[config.mk]
export PLATFORM = asap7
export DESIGN_NAME = reorder_buffer
export DESIGN_NICKNAME = d
export VERILOG_FILES = /design/src/rtl/mips_core_pkg.sv /design/src/rtl/rob_age_compare.sv /design/src/rtl/reorder_buffer.sv
export SDC_FILE = /design/constraint.sdc
export NUM_CORES = 2
export LEC_CHECK = 0
export ABC_AREA = 1
export BUFFER_PORTS_ARGS = -buffer_cell BUFx4_ASAP7_75t_R
export CORE_ASPECT_RATIO = 1.1
export CORE_MARGIN = 1
export CORE_UTILIZATION = 44
export CORNER = BC
export DETAILED_ROUTE_END_ITERATION = 8
export GPL_TIMING_DRIVEN = 0
export PLACE_DENSITY = 0.61
export SLEW_MARGIN = 20
export SYNTH_ARGS = -nofsm -noshare
export SYNTH_HDL_FRONTEND = slang
export SYNTH_SLANG_ARGS = --single-unit
[constraint.sdc]
# times in ps, capacitances in fF
create_clock -name clk -period 940 [get_ports clk]
set_input_delay 282 -clock clk [delete_from_list [all_inputs] [get_ports clk]]
set_output_delay 282 -clock clk [all_outputs]
set_load 5 [all_outputs]
[src/rtl/mips_core_pkg.sv]
// Shared core types and sizing constants for the MIPS out-of-order core.
// The reorder buffer entry format and its default geometry live here.
package mips_core_pkg;

    localparam int DATA_WIDTH     = 32;
    localparam int ROB_DEPTH      = 8;
    localparam int ROB_DEPTH_BITS = $clog2(ROB_DEPTH);
    localparam int ROB_WB_PORTS   = 2;

    typedef struct packed {
        logic                  ready;
        logic [4:0]            dest_reg;
        logic [DATA_WIDTH-1:0] value;
        logic [31:0]           pc;
    } rob_entry;

endpackage

[src/rtl/rob_age_compare.sv]
// Decides whether a tag is strictly younger than a reference tag, with age
// measured as distance from the current head of the circular buffer.
module rob_age_compare #(
    parameter int DEPTH_BITS = 3
) (
    input  logic [DEPTH_BITS-1:0] head,
    input  logic [DEPTH_BITS-1:0] tag,
    input  logic [DEPTH_BITS-1:0] ref_tag,
    output logic                  younger
);

    logic [DEPTH_BITS-1:0] tag_age_s;
    logic [DEPTH_BITS-1:0] ref_age_s;

    // Modulo distances from head make wrapped pointers compare correctly
    always_comb begin
        tag_age_s = tag - head;
        ref_age_s = ref_tag - head;
        younger   = (tag_age_s > ref_age_s);
    end

endmodule

[src/rtl/reorder_buffer.sv]
// Circular reorder buffer: in-order allocate and commit, out-of-order
// multi-channel writeback, plus full and partial (younger-than-tag) flush.
module reorder_buffer
    import mips_core_pkg::*;
#(
    parameter int DEPTH      = ROB_DEPTH,
    parameter int DEPTH_BITS = $clog2(DEPTH),
    parameter int N_WB       = ROB_WB_PORTS
) (
    input  logic                         clk,
    input  logic                         rst_n,
    input  logic                         alloc_valid,
    input  rob_entry                     alloc_entry,
    output logic                         alloc_ready,
    output logic [DEPTH_BITS-1:0]        alloc_tag,
    input  logic [N_WB-1:0]              wb_valid,
    input  logic [N_WB*DEPTH_BITS-1:0]   wb_tag,
    input  logic [N_WB*DATA_WIDTH-1:0]   wb_value,
    output logic                         commit_valid,
    input  logic                         commit_ready,
    output rob_entry                     commit_entry,
    output logic [DEPTH_BITS-1:0]        commit_tag,
    input  logic                         flush_all,
    input  logic                         flush_younger,
    input  logic [DEPTH_BITS-1:0]        flush_tag,
    output logic [DEPTH_BITS:0]          count,
    output logic                         empty
);

    localparam logic [DEPTH_BITS:0] FULL_COUNT = (DEPTH_BITS+1)'(DEPTH);

    logic [DEPTH_BITS-1:0] head_r;
    logic [DEPTH_BITS-1:0] tail_r;
    logic [DEPTH_BITS:0]   count_r;
    rob_entry              mem_r   [DEPTH];
    logic                  valid_r [DEPTH];

    logic [DEPTH-1:0]      younger_s;
    logic                  flush_young_s;
    logic                  commit_fire_s;
    logic                  alloc_fire_s;
    logic [DEPTH_BITS-1:0] flush_off_s;
    logic [DEPTH_BITS:0]   count_nxt_s;
    logic [DEPTH_BITS-1:0] wb_tag_s [N_WB];
    logic [DATA_WIDTH-1:0] wb_val_s [N_WB];

    for (genvar g = 0; g < DEPTH; g++) begin : g_age
        rob_age_compare #(.DEPTH_BITS(DEPTH_BITS)) u_age (
            .head    (head_r),
            .tag     (DEPTH_BITS'(g)),
            .ref_tag (flush_tag),
            .younger (younger_s[g])
        );
    end

    // Output view of the state, fire qualification and next occupancy
    always_comb begin
        alloc_ready   = (count_r != FULL_COUNT);
        alloc_tag     = tail_r;
        commit_tag    = head_r;
        commit_entry  = mem_r[head_r];
        commit_valid  = valid_r[head_r] & mem_r[head_r].ready;
        count         = count_r;
        empty         = (count_r == (DEPTH_BITS+1)'(0));
        flush_young_s = flush_younger & valid_r[flush_tag] & ~flush_all;
        commit_fire_s = commit_valid & commit_ready & ~flush_all;
        alloc_fire_s  = alloc_valid & alloc_ready & ~flush_all & ~flush_young_s;
        flush_off_s   = flush_tag - head_r;
        // A younger flush keeps head..flush_tag inclusive, so occupancy is distance+1
        if (flush_young_s) begin
            count_nxt_s = {1'b0, flush_off_s} + (DEPTH_BITS+1)'(1)
                        - {{DEPTH_BITS{1'b0}}, commit_fire_s};
        end else begin
            count_nxt_s = count_r + {{DEPTH_BITS{1'b0}}, alloc_fire_s}
                        - {{DEPTH_BITS{1'b0}}, commit_fire_s};
        end
        for (int i = 0; i < N_WB; i++) begin
            wb_tag_s[i] = wb_tag[i*DEPTH_BITS +: DEPTH_BITS];
            wb_val_s[i] = wb_value[i*DATA_WIDTH +: DATA_WIDTH];
        end
    end

    // Buffer state: later statements override earlier ones for the same slot
    always_ff @(posedge clk or negedge rst_n) begin
        if (!rst_n) begin
            head_r  <= '0;
            tail_r  <= '0;
            count_r <= '0;
            for (int i = 0; i < DEPTH; i++) begin
                mem_r[i]   <= '0;
                valid_r[i] <= 1'b0;
            end
        end else if (flush_all) begin
            head_r  <= '0;
            tail_r  <= '0;
            count_r <= '0;
            for (int i = 0; i < DEPTH; i++) begin
                valid_r[i] <= 1'b0;
            end
        end else begin
            // Ascending channel order lets the highest index win a tag conflict
            for (int i = 0; i < N_WB; i++) begin
                if (wb_valid[i] && valid_r[wb_tag_s[i]]) begin
                    mem_r[wb_tag_s[i]].value <= wb_val_s[i];
                    mem_r[wb_tag_s[i]].ready <= 1'b1;
                end
            end
            if (commit_fire_s) begin
                valid_r[head_r] <= 1'b0;
                head_r          <= head_r + DEPTH_BITS'(1);
            end
            if (flush_young_s) begin
                for (int i = 0; i < DEPTH; i++) begin
                    if (younger_s[i]) begin
                        valid_r[i] <= 1'b0;
                    end
                end
                tail_r <= flush_tag + DEPTH_BITS'(1);
            end
            if (alloc_fire_s) begin
                mem_r[tail_r]   <= alloc_entry;
                valid_r[tail_r] <= 1'b1;
                tail_r          <= tail_r + DEPTH_BITS'(1);
            end
            count_r <= count_nxt_s;
        end
    end

endmodule
# Word level (Yosys, flattened, before mapping)
# Index checks and enable logic that the tools add are counted.
[op_classes]
magnitude_cmp = 17
mux = 59
n_reduce_logical = 9
n_eq_ne = 1
addsub = 16
bitwise = 18
[op_table]
columns = ["op", "n"]
rows = [
  ["$bwmux 560", 5],
  ["$mux 560", 5],
  ["$demux 70 s3", 5],
  ["$mux 70", 5],
  ["$bmux 70 s3", 1],
  ["$mux 64", 2],
  ["$mux 8", 5],
  ["$gt 3x3->1", 8],
  ["$ge 4x4->1 const B", 5],
  ["$not 3->4", 5],
  ["$mux 1", 18],
  ["$lt 4x1->1 const B", 4],
  ["$mux 3", 5],
  ["$bmux 1 s3", 4],
  ["$sub 3x3->3 const A", 4],
  ["$add 3x1->3 const B", 3],
  ["$and 1x1->1", 8],
  ["$and 8x8->8", 1],
  ["$mux 4", 2],
  ["$not 8->8", 1],
  ["$or 8x8->8", 1],
  ["$sub 4x1->4", 2],
  ["$demux 1 s3", 2],
  ["$logic_and 1x1->1", 6],
  ["10 further kinds", 13],
]
[totals]
reg_bits = 578
inputBits = 151
output_inout_bits = 83

# Depth between registers and ports, before layout
[depth]
word_depth = 15
depth_mapped = 16

# Hierarchy
# A second synthesis with hierarchy kept.
[hier_totals]
cells_unflattened = 4750
area_unflattened_um2 = 600.783
[by_module_without_submodules]
columns = ["mod", "n_inst", "area_each_um2", "cells_per_inst"]
rows = [
  ["reorder_buffer", 1, 581.188, 4566],
  ["rob_age_compare", 8, 2.449, 23],
]

# Least setup slack after synthesis
# Ideal clock, no wire load.
[synth_path]
kind = "input port to flip-flop"
start = "in flush_tag[0]"
end = "reg count_r[1] (netlist: count[1])"
arrival_ps = 548.5
cell_stages = 14
path_buffers = 3
setup_slack_ps = 376.6
setup_ps = 14.8
path_cell_list = "BUFx6f -> INVx3 -> NOR2x1 -> AOI22x1 -> NAND3x1 -> AOI21x1 -> BUFx3 -> BUFx2 -> NAND2x1 -> NAND2x1 -> AND2x2 -> FAx1 -> NAND2x1 -> OA211x2"
[synth_via]
elab_chain_cells = 12
[synth_rtl]
columns = ["item", "line_no", "source"]
rows = [
  ["from (decl)", "reorder_buffer.sv:25", "input logic [DEPTH_BITS-1:0] flush_tag,"],
  ["$not 3->4 (not written as such)", "reorder_buffer.sv:65", "flush_young_s = flush_younger & valid_r[flush_tag] & ~flush_all;"],
  ["$bmux 1 s3", "reorder_buffer.sv:65", ""],
  ["$mux 1 (not written as such) (2 in a row)", "reorder_buffer.sv:65", ""],
  ["$and 1x1->1 (2 in a row)", "reorder_buffer.sv:65", ""],
  ["$not 1->1", "reorder_buffer.sv:67", "alloc_fire_s = alloc_valid & alloc_ready & ~flush_all & ~flush_young_s;"],
  ["$and 1x1->1", "reorder_buffer.sv:67", ""],
  ["$add 4x1->4", "reorder_buffer.sv:74", "count_nxt_s = count_r + {{DEPTH_BITS{1'b0}}, alloc_fire_s}"],
  ["$sub 4x1->4", "reorder_buffer.sv:75", "- {{DEPTH_BITS{1'b0}}, commit_fire_s};"],
  ["$mux 4 *", "reorder_buffer.sv:70", "if (flush_young_s) begin"],
  ["$mux 4 *", "reorder_buffer.sv:93", "end else if (flush_all) begin"],
  ["to (signal assigned)", "reorder_buffer.sv:125", "count_r <= count_nxt_s;"],
  ["to (decl)", "reorder_buffer.sv:34", "logic [DEPTH_BITS:0] count_r;"],
]
# Mark *: on every way between the ends. The rest lies on a longest branch, timed or not. The select of a mux whose other input is x is not followed.
# A chain may end at the register's enable or synchronous reset.

==> qor.csv <==
metric,value,unit
vdd_drop_max,0.00221,V
grt_start_max_net_pins,101,
regToRegSetupSlack,544,ps
hold_buffers,0,
finalPower,3200,uW
diodes,0,
avgSynthCellArea,0.125,um2
crit_arrival,383,ps
yosysUniqueCellTypes,35,
grt_pass1_vias,40900,
yosysWarnings,1,
syn2layout_area_growth,12.7,%
fmax,1500,MHz
worstReg2RegStart,count[1],
grt-ovfl-total,0,
synth_area,590,um2
failed_checks,slew limit,
cp-startpoint,commit_tag[1],
hold_violations,0,
portBuffers,197,
drc_errors,0,
cts.sinks,578,
grt_pass1_wl,29300,um
drtAntennaViolNets,0,
fin_crit_sh,70.7,%
cts_buffers,35,
synth_async_sr_flop_share,100,%
core-area,1330,um2
cp.required,658,ps
drv_slew,18,
cts_tree,done,
cp-start-kind,register,
die_area,1490,um2
outcome,finished with violations,
max_slew_margin,-4.41,%
drt_iter0_drc,1171,
rsz0062_at_grt,no,
start_util,44.5,%
clk_pin_slew,20,ps
clock_skew,9.93,ps
avgViaCountPerCell,8.28,
htree_levels,2,
die_h,40.4,um
postSynthCellCount,4729,
r2r_cells,13,
worst-path-max-fanout,10,
critPathCaptureType,output pin,
io_pins,234,
drtPass1Iterations,6,
setup_violations,0,
place.gp.congestion,0.664,
finalCriticalPeriod,665,ps
row_count,141,
grt.total_usage,17.0,%
cts_resized,0,
wl,21700,um
nFillCells,7527,
p_per_area,4810,nW/um2
worst_slew_pin_slew,334,ps
maxCapViolCount,0,
r2r-end,mem_r[340],
via_count,49100,
hold_class,reg -> reg,
ys_ff_latch,578,
die_w,36.9,um
layout-drive-gt1-share,14.4,%
root_buffer,BUFx8,
cts_setup_buffers,0,
hp-start,mem_r[419],
dp_hpwl,15400,um
synth_seq_area_share,37.2,%
power.leakage,0.349,uW
ys.flop_type,DFFASRHQNx1,
endpoint,commit_entry[37],
insertion_delay,82,ps
nets,5704,
crit_type,reg -> out,
fin_setup_tns,0,ps
wl_per_cell,3.66,um
clockBufferDepth,3,
-- routing by layer --
layer  track usage, %  up-vias  routed length [um]
M5               3.60       26                 729
M7             0.0706        -                  12
M2               37.1    28000                7050
M3               36.3     4266               10900
M4               6.02      524                3030
M1                  -    16300                   -
M6             0.0206        7                  30
-- cells in the mapped netlist, types with 7 or more instances --
cell	n	area, um2
OA21x2	74	7.55
BUFx2	349	25.4
AO221x1	71	10.4
AND2x2	30	2.62
OAI21x1	331	38.6
NAND3x1	64	10.3
AOI22x1	10	1.46
XOR2x2	9	1.44
AOI211x1	48	8.40
INVx2	14	0.816
AO22x1	210	27.6
AOI21x1	309	36.0
NOR2x1	517	45.2
NAND2x1	710	62.1
DFFASRHQNx1	578	219
AO21x1	467	40.9
AND3x1	140	12.2
INVx1	731	32.0
OR2x2	7	0.612
BUFx3	24	2.10
-- critical path: stages, from the launching register on --
cell and delay, ps:
DFFASRHQNx1 58, INVx1 45, NOR2x1 26, BUFx2 34
BUFx2 36, AO22x1 28, OA21x2 18, AO21x1 21
BUFx4 25
-- layout by cell type (no fill, tap or decap), types with 38 or more instances in the layout --
master       netlist  layout
NAND3x1           64      64
BUFx2            349     353
OAI21x1          331     331
BUFx16f            0      38
NOR2x1           517     517
OA21x2            74      74
TIEHIx1            1     578
BUFx4              0     196
AO22x1           210     210
AOI21x1          309     309
AND3x1           140     140
DFFASRHQNx1      578     578
AOI211x1          48      48
NAND2x1          710     710
AO21x1           467     467
INVx1            731     731
AO221x1           71      71
-- area by class of cell --
class	count	area (um2)	share of cell area [%]
multi-input cells	3019	309	46.4
flip-flops and latches	578	219	33.0
inverters	748	33.0	4.97
plain buffers	383	28.8	4.34
tie cells	578	25.3	3.80
repair buffers	207	23.7	3.56
clock buffers	50	13.2	1.98
well taps	353	10.3	1.55
clock inverters	14	2.61	0.393
-- sequential cells by signal (all words and copies together), names as in the netlist --
name / cells
valid_r: 8
mem_r: 560
commit_tag: 3
alloc_tag: 3
count: 4
-- per-stage QoR --
stage / worst slack, ps / std cells / area (um2) / hold slack (ps) / utilization, %
2_1_floorplan: 377 / 5306 / 615 / 36.8 / -
3_3_place_gp: 168 / 5856 / 645 / 38.1 / 48.7
3_5_place_dp: 316 / 5862 / 647 / 38.7 / 48.8
4_1_cts: 267 / 5926 / 663 / 38.9 / 50.0
5_1_grt: 259 / 5930 / 665 / 40.3 / 50.1
6_report: 275 / 5930 / 665 / 38.9 / 50.1
-- logic make-up (layout without fill, tap and decap cells) --
family                     after synthesis  in the layout  share of synthesized area (%)
xor gates and xnor gates                10             10                          0.272
AOI/OAI and AO/OA                     1524           1524                           29.1
DFF                                    578            578                           37.2
other                                    1            578                        0.00742
and+or+nand+nor                       1477           1477                           22.8
adders and majority gates                8              8                          0.215
buffers and inverters                 1131           1402                           10.5
-- report_power, final --
group	leakage, uW	internal, uW	switching (uW)	total (uW)
Sequential	0.0615	1140	90.8	1230
Clock	0.0144	409	383	792
Combinational	0.273	488	691	1180
Total	0.349	2030	1170	3200
-- how the worst min path moves through the flow --
stage | slack, ps | cells past startpoint | to
finish | 39 | 1 | mem_r[419]
detailed placement | 39 | 1 | mem_r[69]
global route | 40 | 1 | mem_r[209]
CTS | 39 | 1 | mem_r[69]
global placement | 38 | 1 | mem_r[349]
floorplan | 37 | 1 | mem_r[349]
No activity file was read; power rests on OpenSTA's default activity.
